<file path="src/rtl/led_chaser_if.sv">
// Control and drive bundle between the LED chaser and its user.
// The master sets enable/mode/speed; the slave (chaser) drives LED, pos and step.
interface led_chaser_if #(
  parameter int unsigned NUM_LEDS = 16
) ();
  localparam int unsigned POS_W = (NUM_LEDS > 2) ? $clog2(NUM_LEDS) : 1;

  logic                enable;
  logic [1:0]          mode;
  logic [1:0]          speed;
  logic [NUM_LEDS-1:0] LED;
  logic [POS_W-1:0]    pos;
  logic                step;

  modport master (output enable, mode, speed, input LED, pos, step);
  modport slave  (input enable, mode, speed, output LED, pos, step);
endinterface

</file>
<file path="src/rtl/led_chaser.sv">
// One-hot LED chaser with a run-time selectable step rate and
// up / down / bounce / blink-all modes; exports a one-cycle step pulse.
module led_chaser #(
  parameter int unsigned NUM_LEDS    = 16,
  parameter int unsigned CLK_FREQ_HZ = 100_000_000,
  parameter int unsigned STEP_MS     = 1000
) (
  input  logic         clk,
  input  logic         rst,
  led_chaser_if.slave  bus
);

  localparam int unsigned BASE_COUNT = CLK_FREQ_HZ / 1000 * STEP_MS;
  localparam int unsigned CNT_W      = $clog2(BASE_COUNT);
  localparam int unsigned POS_W      = (NUM_LEDS > 2) ? $clog2(NUM_LEDS) : 1;
  localparam logic [POS_W-1:0] LAST_POS = POS_W'(NUM_LEDS - 1);
  localparam logic [POS_W-1:0] PREV_POS = POS_W'(NUM_LEDS - 2);

  if (BASE_COUNT < 8) begin : g_bad_base_count
    $error("led_chaser: BASE_COUNT must be at least 8");
  end
  if (NUM_LEDS < 2 || NUM_LEDS > 64) begin : g_bad_num_leds
    $error("led_chaser: NUM_LEDS must be in 2..64");
  end

  typedef enum logic [1:0] {
    MODE_UP     = 2'd0,
    MODE_DOWN   = 2'd1,
    MODE_BOUNCE = 2'd2,
    MODE_BLINK  = 2'd3
  } mode_e;

  logic [CNT_W-1:0]    cnt, cnt_n;
  logic [POS_W-1:0]    pos, pos_n;
  logic                dir, dir_n;
  logic                blink_on, blink_n;
  logic [NUM_LEDS-1:0] led, led_n;
  logic                step;
  logic [CNT_W-1:0]    period_m1_c;
  logic                tick_c;
  mode_e               mode_c;

  assign mode_c = mode_e'(bus.mode);

  // Compare limit P-1 for the selected rate; >= lets a shortened period tick at once
  always_comb begin
    period_m1_c = CNT_W'(BASE_COUNT - 1);
    case (bus.speed)
      2'd1:    period_m1_c = CNT_W'((BASE_COUNT >> 1) - 1);
      2'd2:    period_m1_c = CNT_W'((BASE_COUNT >> 2) - 1);
      2'd3:    period_m1_c = CNT_W'((BASE_COUNT >> 3) - 1);
      default: period_m1_c = CNT_W'(BASE_COUNT - 1);
    endcase
  end

  assign tick_c = bus.enable && (cnt >= period_m1_c);

  // Next-state: prescaler, position/direction walk, blink phase and LED image
  always_comb begin
    cnt_n   = cnt;
    pos_n   = pos;
    dir_n   = dir;
    blink_n = blink_on;
    led_n   = '0;

    if (tick_c)          cnt_n = '0;
    else if (bus.enable) cnt_n = cnt + 1'b1;

    if (tick_c) begin
      case (mode_c)
        MODE_UP: begin
          pos_n = (pos == LAST_POS) ? '0 : pos + 1'b1;
          dir_n = 1'b0;
        end
        MODE_DOWN: begin
          pos_n = (pos == '0) ? LAST_POS : pos - 1'b1;
          dir_n = 1'b1;
        end
        MODE_BOUNCE: begin
          if (!dir) begin
            if (pos == LAST_POS) begin
              dir_n = 1'b1;
              pos_n = PREV_POS;
            end else begin
              pos_n = pos + 1'b1;
            end
          end else begin
            if (pos == '0) begin
              dir_n = 1'b0;
              pos_n = POS_W'(1);
            end else begin
              pos_n = pos - 1'b1;
            end
          end
        end
        default: blink_n = ~blink_on;
      endcase
    end

    // Held high outside BLINK so entering BLINK always shows all-on first
    if (mode_c != MODE_BLINK) blink_n = 1'b1;

    if (mode_c == MODE_BLINK) led_n = {NUM_LEDS{blink_n}};
    else                      led_n = NUM_LEDS'(1) << pos_n;
  end

  always_ff @(posedge clk) begin
    if (rst) begin
      cnt      <= '0;
      pos      <= '0;
      dir      <= 1'b0;
      blink_on <= 1'b1;
      led      <= NUM_LEDS'(1);
      step     <= 1'b0;
    end else begin
      cnt      <= cnt_n;
      pos      <= pos_n;
      dir      <= dir_n;
      blink_on <= blink_n;
      led      <= led_n;
      step     <= tick_c;
    end
  end

  assign bus.LED  = led;
  assign bus.pos  = pos;
  assign bus.step = step;

endmodule

</file>
<file path="src/flat_wrapper.sv">
// flat-port wrapper written by rule: the top's interface ports become plain ports
module led_chaser_flat 
#(
  parameter int unsigned NUM_LEDS    = 16,
  parameter int unsigned CLK_FREQ_HZ = 100_000_000,
  parameter int unsigned STEP_MS     = 1000
)
  (clk, rst, bus_enable, bus_mode, bus_speed, bus_LED, bus_pos, bus_step);
  led_chaser_if #(.NUM_LEDS(NUM_LEDS)) bus_i ();
  input  logic clk;
  input  logic rst;
  input wire logic [$bits(bus_i.enable)-1:0] bus_enable;
  input wire logic [$bits(bus_i.mode)-1:0] bus_mode;
  input wire logic [$bits(bus_i.speed)-1:0] bus_speed;
  output wire logic [$bits(bus_i.LED)-1:0] bus_LED;
  output wire logic [$bits(bus_i.pos)-1:0] bus_pos;
  output wire logic [$bits(bus_i.step)-1:0] bus_step;
  assign bus_i.enable = bus_enable;
  assign bus_i.mode = bus_mode;
  assign bus_i.speed = bus_speed;
  assign bus_LED = bus_i.LED;
  assign bus_pos = bus_i.pos;
  assign bus_step = bus_i.step;
  led_chaser #(.NUM_LEDS(NUM_LEDS), .CLK_FREQ_HZ(CLK_FREQ_HZ), .STEP_MS(STEP_MS)) u_core (.clk(clk), .rst(rst), .bus(bus_i));
endmodule
</file>
<file path="config.mk">
export PLATFORM = asap7
export DESIGN_NAME = led_chaser_flat
export DESIGN_NICKNAME = d
export VERILOG_FILES = /design/src/rtl/led_chaser_if.sv /design/src/rtl/led_chaser.sv /design/src/flat_wrapper.sv
export SDC_FILE = /design/constraint.sdc
export NUM_CORES = 1
export LEC_CHECK = 0
export BUFFER_PORTS_ARGS = -buffer_cell BUFx2_ASAP7_75t_R
export CORE_MARGIN = 1.5
export CORE_UTILIZATION = 54
export CORNER = BC
export DETAILED_ROUTE_END_ITERATION = 10
export PLACE_DENSITY = 0.86
export SYNTH_ARGS = -nofsm -noshare
export SYNTH_HDL_FRONTEND = slang
export SYNTH_SLANG_ARGS = --single-unit
</file>
<file path="constraint.sdc">
# times in ps, capacitances in fF
create_clock -name clk -period 270 [get_ports clk]
set_input_delay 54 -clock clk [delete_from_list [all_inputs] [get_ports clk]]
set_output_delay 54 -clock clk [all_outputs]
set_load 5 [all_outputs]
</file>
Word-level counts from Yosys, hierarchy flattened
Cells that the tools add are included.
- order comparisons: 1
- mux-type cells: 16
- shift operators: 1
- divide/modulo/power cells: 0
- equality and inequality tests: 8
- bitwise logic cells: 1
- $mul: 0
- reduce and logical (&&, ||, !) cells: 7
- $add $sub $neg: 3
- operators by type and width (kind ; count):
    one-hot mux 27 bit (3 select lines) ; 1
    adder 27 x 1 -> 27 bit (second input constant) ; 1
    greater-or-equal comparator 27 bit ; 1
    two-way mux 4 bit ; 6
    two-way mux 16 bit ; 1
    left shift 1 x 4 -> 16 bit (first input constant) ; 1
    one-hot mux 4 bit (3 select lines) ; 1
    == test 2 bit (second input constant) ; 4
    two-way mux 1 bit ; 6
    adder 4 x 1 -> 4 bit (second input constant) ; 1
    == test 2 x 1 -> 1 bit (second input constant) ; 2
    == test 4 bit (second input constant) ; 1
    zero test 4 bit ; 1
    subtractor 4 x 1 -> 4 bit (second input constant) ; 1
    one-hot mux 1 bit (3 select lines) ; 1
    nonzero test 3 bit ; 1
    OR reduction 3 bit ; 1
    zero test 2 bit ; 1
    != test 2 bit (second input constant) ; 1
    AND reduction 2 bit ; 1
    OR reduction 2 bit ; 1
    logical AND 1 bit ; 1
    NOT 1 bit ; 1
- latch bits: 0
- memory bits (read-only): 0
- logic and storage cells: 43
- register bits after elaboration: 50
- bits in writable memories: 0
- output and inout bits: 21
- memories kept: 0

Longest topological paths before layout
Gate-level depths: netlist of the first run.
- depth after elaboration: 7
- depth in mapped cells: 11
- depth with buffers taken out: 9

Worst setup path after synthesis of the first run
OpenSTA, ideal clock, no wires.
- path kind: input -> register
- start point: input port bus_speed[0]
- end point: register u_core.led[10], in the netlist u_core.bus.LED[10]
- path buffers: 3
- stages: 11
- arrival time: 289.6 ps
- slack: -34.8 ps
- cell sequence: BUFx3 -> BUFx2 -> OR5x1 -> AND3x1 -> AOI21x1 -> AND4x1 -> OAI21x1 -> XOR2x2 -> AND2x2 -> BUFx6f -> AO31x2
- cells in the longest elaborated chain, start to end: 7
- elaborated cells between the ends (all ways): 11
- classes of those cells: 1 x order compare; 3 x eq/ne; 1 x shift; 5 x mux; 1 x reduce/logical
- RTL lines (item ; RTL line ; text):
    start: declaration ; flat_wrapper.sv:14 ; input wire logic [$bits(bus_i.speed)-1:0] bus_speed;
    == test 2 bit / == test 2 x 1 -> 1 bit (equally long branches) ; led_chaser.sv:48 ; case (bus.speed)
    one-hot mux 27 bit (3 select lines) (*) ; led_chaser.sv:48 ;
    greater-or-equal comparator 27 bit (*) ; led_chaser.sv:56 ; assign tick_c = bus.enable && (cnt >= period_m1_c);
    logical AND 1 bit (*) ; led_chaser.sv:56 ;
    two-way mux 4 bit / two-way mux 1 bit (equally long branches) ; led_chaser.sv:69 ; if (tick_c) begin
    left shift 1 x 4 -> 16 bit / two-way mux 1 bit (equally long branches) ; led_chaser.sv:104, led_chaser.sv:101 ;
    two-way mux 16 bit (*) ; led_chaser.sv:103 ; if (mode_c == MODE_BLINK) led_n = {NUM_LEDS{blink_n}};
    end signal: assignment ; led_chaser.sv:120 ; led <= led_n;
    end: declaration ; led_chaser.sv:37 ; logic [NUM_LEDS-1:0] led, led_n;
Every way passes the cells marked *; elsewhere a longest branch is shown, timed or not.
A chain may end at the register's enable or synchronous reset.

Final worst setup path of the first run
- start point: register u_core.cnt[0]
- end point: register u_core.cnt[22]
- cells in the longest elaborated chain, start to end: 3
- elaborated cells between the ends (all ways): 4
- classes of those cells: 1 x add/sub; 1 x order compare; 2 x reduce/logical
- RTL lines (item ; RTL line ; text):
    start: declaration ; led_chaser.sv:33 ; logic [CNT_W-1:0] cnt, cnt_n;
    start signal: assignment ; led_chaser.sv:116 ; cnt <= cnt_n;
    greater-or-equal comparator 27 bit ; led_chaser.sv:56 ;
    logical AND 1 bit ; led_chaser.sv:56 ;
    OR reduction 2 bit (no source line) ; - ;
Several ways; a longest one is shown, not always the timed one.

==> results.md, run 1 <==
- Routability cong.: 0.565
- Register area: 14.6 sq um
- Worst r2r path cells: 10
- Yosys Warn Count: 1
- Internal: 401 uW
- CORE AREA: 81.3 sq um
- Reg-to-Reg Start: u_core.cnt[0]$_SDFFE_PP0P_
- Die Y: 12.2 um
- Clock root buffer: BUFx2
- CTS Buf Count: 5
- First-pass GRT wire length: 1480 um
- Failing checks: negative setup slack
- Synthesized Nets: 375
- Hold path start: rst
- Register bit total from synthesis: 50
- Critical R2R Capture: u_core.cnt[22]$_SDFFE_PP0P_
- Hold Crit Endpoint: u_core.cnt[20]$_SDFFE_PP0P_
- Final hold vios: 0
- # clock sinks: 50
- Largest net degree at the start of global routing: 17
- Net Switching: 137 uW
- H-tree levels: 2
- DR pass1 iterations: 4
- Clock power share: 35.0%
- Routed WL per cell: 1.71 um
- Slew margin rel.: 84.1%
- CTS clk-pin slew, worst paths: 38 ps
- Area of the multi-input gates: 27.8 sq um
- Synth area leader: DFFHQNx1
- Initial core utilization: 56.0%
- Syn avg cell area: 0.124 sq um
- DR vias/cell: 6.83
- Fin crit share: 101%
- Crit path capture type: flop
- Routed WL: 887 um
- Worst Path Arrival: 309 ps
- Register area share after synthesis: 32.0%
- Part of the power in registers: 52.8%
- Critical path class: flop to flop
- WHS Path Cells: 2
- Vias in the first global route: 3296
- Hpwl dp: 668 um
- Max-slew violation count: 0
- I/O Buffers: 27
- CP Data Required Time: 305 ps
- DRC: 0
- Area Overhead vs Synth: 22.3%
- RSZ-0062 raised after global routing: true
- Logic gate share of total power: 12.1%
- Pwr dens: 9660 nW/um^2
- Status: finished, violations left
- Yosys top cell area share: 32.0%
- Antenna diodes: 0
- Final Setup Violations: 12
- F_max: 3.65 GHz
- Post-Syn Area: 45.6 sq um
- P_leak: 41.9 nW
- Congestion Overflow GR: 0
- Reg-to-reg slack, setup: -4 ps
- Total die area: 148 sq um
- Global Route Usage Sum: 7.30%
- Critical path peak fanout: 2
- Switching share of power: 25.5%
- Final worst setup slack: -3.89 ps
- MaxCap Viol Count: 0
- Antenna Violating Nets Remaining: 0
- Via count: 3545
- Setup TNS: -18.6 ps
- Peak supply drop: 3.85 mV
- FP Rows: 33
- Clock Latency Late Sink: 44 ps
- Gate Count Post-Synth: 368
- Worst-margin pin slew: 51.0 ps
- Ratio of cells with drive above 1 in the final layout: 43.5%
- Worst clock skew: 5.51 ps
- Startpoint Class: flop
- CTS tree: built
- I/O Pins: 28
- Hold Slack: 27.3 ps
- Initial DRC count: 131
- Top cells by area, synth: DFFHQNx1 (32%), AND3x1 (5.8%), NAND2x1 (5.2%), OR3x1 (5.2%), AO21x1 (4.8%)
- DIE WIDTH: 12.2 um
- Hold crit path type: input port to flop
- Clk buf depth: 2
- FILL cells: 386
- Crit path from: u_core.cnt[0]$_SDFFE_PP0P_
- Fin nets: 459
- Final Critical Period: 274 ps
- Post-synth cell types: 38
through the flow:
stage	cells	power, mW	util, %	worst slack [ps]	area (sq um)
after floorplan	368	0.342	-	-16.4	46.0
after global placement	503	0.357	66.3	-26.3	53.9
after detailed placement	503	0.358	66.3	-31.1	53.9
after CTS	518	0.539	68.4	-2.05	55.6
after global routing	519	0.549	68.5	-9.27	55.7
final	519	0.538	68.5	-3.89	55.7
repair_timing:
item,CTS,global route
setup buffers,7,2
pin swaps,8,8
cloned,1,0
setup endpoints to repair,20,33
resized for setup,1,3
hold buffers,0,0
critical path: stages (launching register included):
cell and delay, ps:
DFFHQNx1 45, BUFx3 17, OR3x1 20, OR5x1 35, OR4x1 29, OR3x1 24, OR2x2 19, OR3x1 21
OR2x2 18, XOR2x2 23, AND2x2 14
cell usage after synthesis (all sizes together):
master / number
AO32: 2
NOR2: 3
MAJ: 2
OA211: 6
OR2: 16
AND4: 4
XOR2: 8
NOR3: 1
OR4: 18
AO31: 4
DFFHQN: 50
OR5: 9
AO211: 2
AO22: 2
AOI21: 8
BUF: 23
AND3: 31
INV: 38
AO221: 3
AO33: 1
OAI22: 2
OAI21: 7
XNOR2: 12
AO21: 25
OA22: 1
OR3: 27
AND2: 22
NAND2: 27
AOI22: 2
NAND3: 3
OA21: 7
AOI211: 2
worst max path at each step:
stage / to / slack, ps
after floorplan: u_core.bus.LED[10]$_SDFF_PP0_ / -16
after global placement: u_core.bus.LED[10]$_SDFF_PP0_ / -26
after detailed placement: u_core.bus.LED[8]$_SDFF_PP0_ / -31
after CTS: u_core.cnt[22]$_SDFFE_PP0P_ / -2
after global routing: u_core.cnt[22]$_SDFFE_PP0P_ / -9
final: u_core.cnt[22]$_SDFFE_PP0P_ / -4
kinds of logic (layout without fill, tap and decap cells):
logic type,count (synthesis),after routing,synth area share [%]
compound gates,74,74,19.6
fa+ha+maj,2,2,0.576
buf+inv,61,145,7.65
flops,50,50,32.0
simple gates,161,162,33.2
xor+xnor,20,20,7.07
final cells by class:
| cell class | instances | share of cell area, % |
|---|---|---|
| tap | 66 | 3.45 |
| inverter | 38 | 3.04 |
| multi-input combinational | 258 | 49.9 |
| sequential | 50 | 26.2 |
| timing repair buffer | 99 | 15.6 |
| clock inverter | 1 | 0.209 |
| clock buffer | 7 | 1.65 |
per-layer routing:
layer / vias to the layer above / GRT usage, % / wire length (um) / share of wire [%]
M1: 1452 / - / - / -
M2: 1869 / 16.2 / 328 / 37
M3: 201 / 15.3 / 449 / 51
M4: 23 / 1.73 / 82 / 9.2
M5: 0 / 1.97 / 26 / 2.9
M6: 0 / 0 / 0 / 0
M7: - / 0 / 0 / 0
sequential cells by signal, summed over array words and instances, names as in the netlist:
register,count
u_core.bus.LED,16
u_core.bus.step,1
u_core.dir,1
u_core.bus.pos,4
u_core.cnt,27
u_core.blink_on,1
cells in the final DEF, fill, tap and decap left out, types with 9 or more instances in the layout:
cell      instances
INVx1            36
XNOR2x2          11
OR4x1            18
DFFHQNx1         49
AND2x2           22
NAND2x1          27
AO21x1           24
OR3x1            27
OR2x2            15
OR5x1             9
BUFx2            32
AND3x1           30
BUFx3            65
power by group through the flow:
stage,logic (mW),clock network (mW),registers [mW]
CTS,0.0653,0.190,0.284
global route,0.0678,0.197,0.285
finish,0.0653,0.189,0.284
global placement,0.0622,0,0.295
floorplan,0.0467,0,0.296
detailed placement,0.0628,0,0.295
Note: power is estimated with default switching activity, not from simulation.
==> run 2: changes to the inputs <==
--- a/constraint.sdc
+++ b/constraint.sdc
@@ -4,2 +4,2 @@
 set_output_delay 54 -clock clk [all_outputs]
-set_load 5 [all_outputs]
+set_load 0.5 [all_outputs]
==> run 2 against run 1 <==
The run still ends with negative setup slack unresolved. Critical path depth is 1 higher. Via count is 8.4% higher. Wire length is 19% higher.
==> results.md, run 2 (synthesis gave the netlist of run 1 again) <==
- CTS clk-pin slew, worst paths: 37 ps (about the same)
- MaxCap Viol Count: 0 (unchanged)
- CORE AREA: 81.3 sq um (unchanged)
- Final hold vios: 0 (unchanged)
- Worst-margin pin slew: 51.0 ps (+0.0408 ps)
- CP Data Required Time: 306 ps (about the same)
- Final worst setup slack: -8.77 ps (-4.88 ps)
- First-pass GRT wire length: 1550 um (+5.0%)
- Area of the multi-input gates: 28.0 sq um (+0.73%)
- FILL cells: 326 (-16%)
- Most frequent cells in the layout: BUFx3 (78), DFFHQNx1 (47), INVx1 (36)
- Startpoint Class: flop
- Most flop-heavy register: u_core.cnt
- Initial DRC count: 148 (+13%)
- Slew margin rel.: 84.1% (about the same)
- DIE WIDTH: 12.2 um (unchanged)
- Placed cell area: 54.1 sq um (+0.41%)
- F_max: 3.59 GHz (-1.8%)
- Vias in the first global route: 3412 (+3.5%)
- H-tree levels: 2 (unchanged)
- Max reg flops: 27 (unchanged)
- Max-slew violation count: 0 (unchanged)
- Crit path capture type: flop
- I/O Pins: 28 (unchanged)
- Global Route Usage Sum: 7.70% (+0.40 points)
- Status: finished, violations left
- Congestion Overflow GR: 0 (unchanged)
- DR vias/cell: 7.15 (+4.7%)
- Clk buf depth: 2 (unchanged)
- I/O Buffers: 27 (unchanged)
- Fin nets: 477 (+3.9%)
- Placed Instances: 504 (+0.20%)
- Worst Path Arrival: 315 ps (+6 ps)
- Hpwl dp: 691 um (+3.4%)
- Antenna diodes: 0 (unchanged)
- Peak supply drop: 3.27 mV (-15%)
- DRC: 0 (unchanged)
- Fin crit share: 103% (+1.8 points)
- CTS Buf Count: 5 (unchanged)
- Via count: 3842 (+8.4%)
- CTS tree: built
- Routed WL: 1060 um (+19%)
- Antenna Violating Nets Remaining: 0 (unchanged)
- Post-route cell area: 58.1 sq um (+4.4%)
- Critical path class: flop to flop
- Ratio of cells with drive above 1 in the final layout: 46.5% (+3.0 points)
- WHS Path Cells: 2 (unchanged)
- # clock sinks: 50 (unchanged)
- Routability cong.: 0.585 (+3.6%)
- Register area: 14.6 sq um (+0.20%)
- Pwr dens: 9180 nW/um^2 (-5.0%)
- Clock root buffer: BUFx2
- Area Overhead vs Synth: 27.6%
- Commonest non-fill, non-tap cell in the layout: BUFx3
- Final Critical Period: 279 ps (+4.88 ps)
- Layout Cells excl Fill: 537 (+3.5%)
- FP Rows: 33 (unchanged)
- Final Setup Violations: 20 (+8)
- DR pass1 iterations: 4 (unchanged)
- Failing checks: negative setup slack
- Initial core utilization: 56.0% (unchanged)
- Final core utilization: 71.5% (+3.0 points)
- Routed WL per cell: 1.97 um (+15%)
- Critical path peak fanout: 5 (+3)
- Largest net degree at the start of global routing: 18 (+1)
- P_leak: 46.0 nW (+9.6%)
- Worst r2r path cells: 11 (+1)
- Clock Latency Late Sink: 45 ps (about the same)
- Hold crit path type: input port to flop
- RSZ-0062 raised after global routing: true
- Worst clock skew: 5.47 ps (-0.0438 ps)
- Total die area: 148 sq um (unchanged)
- Die Y: 12.2 um (unchanged)
-- run 2: power by group --
part	internal (mW)	total, mW	switching, mW
registers	0.283	0.285	0.00197
clock network	0.0827	0.188	0.105
logic	0.0311	0.0612	0.0300
total	0.397	0.534	0.137
-- run 2: what timing repair did --
action / CTS / global route
setup endpoints to repair: 20 / 22
pin swaps: 8 / 31
gates cloned: 0 / 0
hold buffers: 0 / 0
setup buffers: 8 / 17
gates resized for setup: 3 / 12
-- run 2: per-stage QoR --
stage | setup TNS (ps) | hold WS (ps) | power, mW | setup slack [ps]
after global placement | -561 | 53.8 | 0.353 | -25.9
final | -71.3 | 25.8 | 0.534 | -8.77
after global routing | -141 | 23.1 | 0.544 | -10.2
after detailed placement | -721 | 54.4 | 0.354 | -30.0
after floorplan | -199 | 47.4 | 0.336 | -16.4
after CTS | -6.42 | 24.7 | 0.533 | -3.31
-- run 2: area by class of cell --
cell class / count / share of cell area [%]
inverter: 38 / 2.91
clock buffer: 6 / 1.38
clock inverter: 2 / 0.727
multi-input combinational: 257 / 48.1
timing repair buffer: 118 / 18.4
sequential: 50 / 25.2
tap: 66 / 3.31
-- run 2: final timing paths --
kind | from | end | slack (ps)
worst max-delay path | u_core.cnt[18]$_SDFFE_PP0P_ | u_core.bus.LED[12]$_SDFF_PP0_ | -9
worst min-delay path | rst | u_core.cnt[20]$_SDFFE_PP0P_ | 26
worst max register to register | u_core.cnt[18]$_SDFFE_PP0P_ | u_core.bus.LED[12]$_SDFF_PP0_ | -9
worst min register to register | u_core.cnt[24]$_SDFFE_PP0P_ | u_core.cnt[24]$_SDFFE_PP0P_ | 57
-- run 2: per-layer routing --
metal / wire (um) / up-vias / track usage, %
M1: - / 1487 / -
M2: 354 / 2019 / 17.0
M3: 560 / 300 / 16.8
M4: 114 / 36 / 1.38
M5: 29 / 0 / 1.83
M6: 0 / 0 / 0
M7: 0 / - / 0
-- run 2: critical path, cell delays in order, from the launching register on --
cell      delay (ps)
DFFHQNx1          50
BUFx3             20
OR3x1             21
OR4x1             32
AO221x1           26
AOI22x1           18
BUFx6f            18
OAI21x1           15
BUFx3             18
AOI22x1           15
AND2x2            18
AO31x2            15
==> run 3: changes to the inputs <==
ABC_AREA = 1   (was unset)
CORE_UTILIZATION = 55   (was 54)
==> run 3 against run 2 <==
The flow now finishes without violations. Via count shrank 2.8%. Non-clock buffer count decreased by 38. Flip-flop and latch count unchanged. First-iteration DRC count decreased by 68%. Core utilization decreased by 4.8 points.
==> results.md, run 3 <==
- Max-slew violation count: 0 (unchanged)
- Place WS: -29.9 ps (+0.107 ps)
- Post-CTS Setup Bufs: 0 (-8)
- Syn avg cell area: 0.119 sq um (-4.1%)
- Top cells by area, synth: DFFHQNx1 (27%), NOR2x1 (8.2%), AOI21x1 (7.9%), NAND2x1 (7.6%), NAND3x1 (6.3%)
- Peak supply drop: 2.73 mV (-16%)
- Routed WL per cell: 1.63 um (-17%)
- I/O Pins: 28 (unchanged)
- Die Y: 12.8 um (+5.2%)
- Congestion Overflow GR: 0 (unchanged)
- Yosys top cell area share: 27.5% (-4.5 points)
- Hpwl dp: 795 um (+15%)
- Register area share after synthesis: 27.5% (-4.5 points)
- Routed WL: 953 um (-9.9%)
- Post-synth cell types: 38 (unchanged)
- Synth area leader: DFFHQNx1
- CTS tree: built
- Hold crit path type: input port to flop
- Max reg flops: 27 (unchanged)
- Worst Path Arrival: 291 ps (-23 ps)
- Routability cong.: 0.548 (-6.3%)
- WHS Path Cells: 3 (+1)
- Register bit total from synthesis: 50 (unchanged)
- Status: finished clean
- DR pass1 iterations: 2 (-2)
- Vias in the first global route: 3561 (+4.4%)
- CTS Buf Count: 5 (unchanged)
- Worst r2r path cells: 11 (unchanged)
- Cells along the critical path: NOR2x1 -> AND3x1 -> NAND2x1 -> NOR2x1 -> NAND2x1 -> NOR2x1 -> AND3x1 -> NAND2x1 -> OR2x2 -> OAI21x1 -> AND3x1
- Yosys Warn Count: 1 (unchanged)
- FP Rows: 35 (+6.1%)
- Clock root buffer: BUFx2
- Placed Instances: 578 (+15%)
- Count leader, synth: INVx1
- F_max: 3.88 GHz (+8.1%)
- Hold path start: rst
- Final Critical Period: 258 ps (-20.9 ps)
- Slew margin rel.: 81.0% (-3.0 points)
- Slowest-stage cell, CP: DFFHQNx1
- H-tree levels: 2 (unchanged)
- Final core utilization: 66.7% (-4.8 points)
- Hold Crit Endpoint: u_core.bus.pos[3]$_SDFF_PP0_
- Final Setup Violations: 0 (-100%)
- P_leak: 42.5 nW (-7.6%)
- Worst path bufs/invs: 0 (-3)
- CP peak stage delay: 49 ps (about the same)
- Total die area: 164 sq um (+11%)
- Layout Cells excl Fill: 586 (+9.1%)
- Global Route Usage Sum: 7.31% (-0.39 points)
- CTS clk-pin slew, worst paths: 34 ps (-3 ps)
- Delay-heaviest family, CP: simple AND/OR/NAND/NOR gates
- Via count: 3734 (-2.8%)
- Reg-to-Reg Start: u_core.cnt[0]$_SDFFE_PP0P_
- Most used flip-flop cell after synthesis: DFFHQNx1
- I/O Buffers: 27 (unchanged)
- Placed cell area: 60.4 sq um (+12%)
- Clk buf depth: 2 (unchanged)
- Pwr dens: 9040 nW/um^2 (-1.5%)
- Reg-to-reg slack, setup: 12 ps (+21 ps)
- Largest net degree at the start of global routing: 20 (+2)
- DR vias/cell: 6.37 (-11%)
- Clock Latency Late Sink: 43 ps (-2 ps)
- Ys async rst share: 0% (unchanged)
- Critical path peak fanout: 5 (unchanged)
- MaxCap Viol Count: 0 (unchanged)
- Final worst setup slack: 12.1 ps (+20.9 ps)
- Worst clock skew: 4.29 ps (-1.17 ps)
- Most flop-heavy register: u_core.cnt
- Commonest non-fill, non-tap cell in the layout: INVx1
- Startpoint Class: flop
- DRC: 0 (unchanged)
- Antenna diodes: 0 (unchanged)
- Synthesized Nets: 454 (+21%)
- First-pass GRT wire length: 1610 um (+3.5%)
- Crit path capture type: flop
- DIE WIDTH: 12.8 um (+5.2%)
- Initial DRC count: 48 (-68%)
- CP Data Required Time: 304 ps (-2 ps)
- Initial core utilization: 57.4% (+1.4 points)
- Fin crit share: 95.5% (-7.7 points)
- Most frequent cells in the layout: INVx1 (73), DFFHQNx1 (50), NOR2x1 (49)
- Post-Syn Area: 53.1 sq um (+16%)
- Antenna Violating Nets Remaining: 0 (unchanged)
- CORE AREA: 92.4 sq um (+14%)
- Critical R2R Capture: u_core.cnt[20]$_SDFFE_PP0P_
- Top post-synthesis cells by count: INVx1 (73), DFFHQNx1 (50), NOR2x1 (50)
- Critical path class: flop to flop
- Worst-margin pin slew: 60.7 ps (+9.72 ps)
- Hold Slack: 33.4 ps (+7.59 ps)
- Ratio of cells with drive above 1 in the final layout: 31.2% (-15 points)
- Gate Count Post-Synth: 447 (+21%)
- FILL cells: 466 (+43%)
- # clock sinks: 50 (unchanged)
- Area Overhead vs Synth: 16.1%
- RSZ-0062 raised after global routing: false
- Final hold vios: 0 (unchanged)
- Post-route cell area: 61.6 sq um (+5.9%)
- Fin nets: 522 (+9.4%)
## run 3: changes by cell type in the layout (fill, tap and decap cells not counted), sizes merged, moves of 8 or more
cell   before  now
AO21       25    9
AOI21       8   36
BUF       124   88
INV        39   77
NAND2      27   57
NAND3       3   21
NOR2        3   59
OAI21       7   22
OR2        16    4
OR3        27    1
OR4        18    8
XNOR2      12    4
## run 3: logic make-up after synthesis
group	Yosys count	synth area share [%]
xor+xnor	18	5.50
flops	50	27.5
buf+inv	96	10.2
compound gates	83	18.1
fa+ha+maj	1	0.247
simple gates	199	38.6
## run 3: worst min-delay path: cells and delay by family
kind / cells / cell delay, ps
buffers and inverters: 2 / 23
and+or+nand+nor: 1 / 13
## run 3: worst max path at each step
| stage | startpoint | to | slack [ps] | cells after the start |
|---|---|---|---|---|
| floorplan | bus_speed[1] | u_core.bus.LED[12]$_SDFF_PP0_ | -2 | 14 |
| detailed placement | bus_speed[0] | u_core.bus.LED[14]$_SDFF_PP0_ | -30 | 14 |
| finish | u_core.cnt[0]$_SDFFE_PP0P_ | u_core.cnt[20]$_SDFFE_PP0P_ | 12 | 11 |
| global route | u_core.cnt[0]$_SDFFE_PP0P_ | u_core.cnt[20]$_SDFFE_PP0P_ | 0.2 | 11 |
| global placement | bus_speed[1] | u_core.bus.LED[11]$_SDFF_PP0_ | -25 | 16 |
| CTS | u_core.cnt[25]$_SDFFE_PP0P_ | u_core.bus.LED[2]$_SDFF_PP0_ | 9 | 13 |
## run 3: where the power goes
part	leakage [nW]	internal [mW]	switching (mW)
Sequential	8.13	0.282	0.00199
Combinational	33.3	0.0283	0.0420
Clock	0.989	0.109	0.0937
## run 3: cell type report
type,instances,area [sq um],area share [%]
flip-flops and latches,50,14.6,23.7
repair buffers,80,7.13,11.6
inverters,77,3.54,5.75
well taps,70,2.04,3.31
multi-input cells,301,33.1,53.8
clock buffers,8,1.15,1.87
## run 3: repair_timing
item | CTS | global route
setup endpoints to repair | 0 | 4
hold buffers | 0 | 0
resized for setup | 0 | 1
hold endpoints to repair | 0 | 0
## run 3: stage by stage
step                total power [mW]  setup TNS, ps
finish                         0.557              0
CTS                            0.558              0
floorplan                      0.348          -15.5
detailed placement             0.365           -952
global route                   0.571              0
global placement               0.364           -794
## run 3: per-layer routing
layer,vias to the layer above,wire (um),GRT usage [%]
M2,2015,368,16.5
M4,22,69,1.28
M5,0,18,1.62
M7,-,0,0
M3,145,497,15.7
M1,1552,-,-
M6,0,0,0
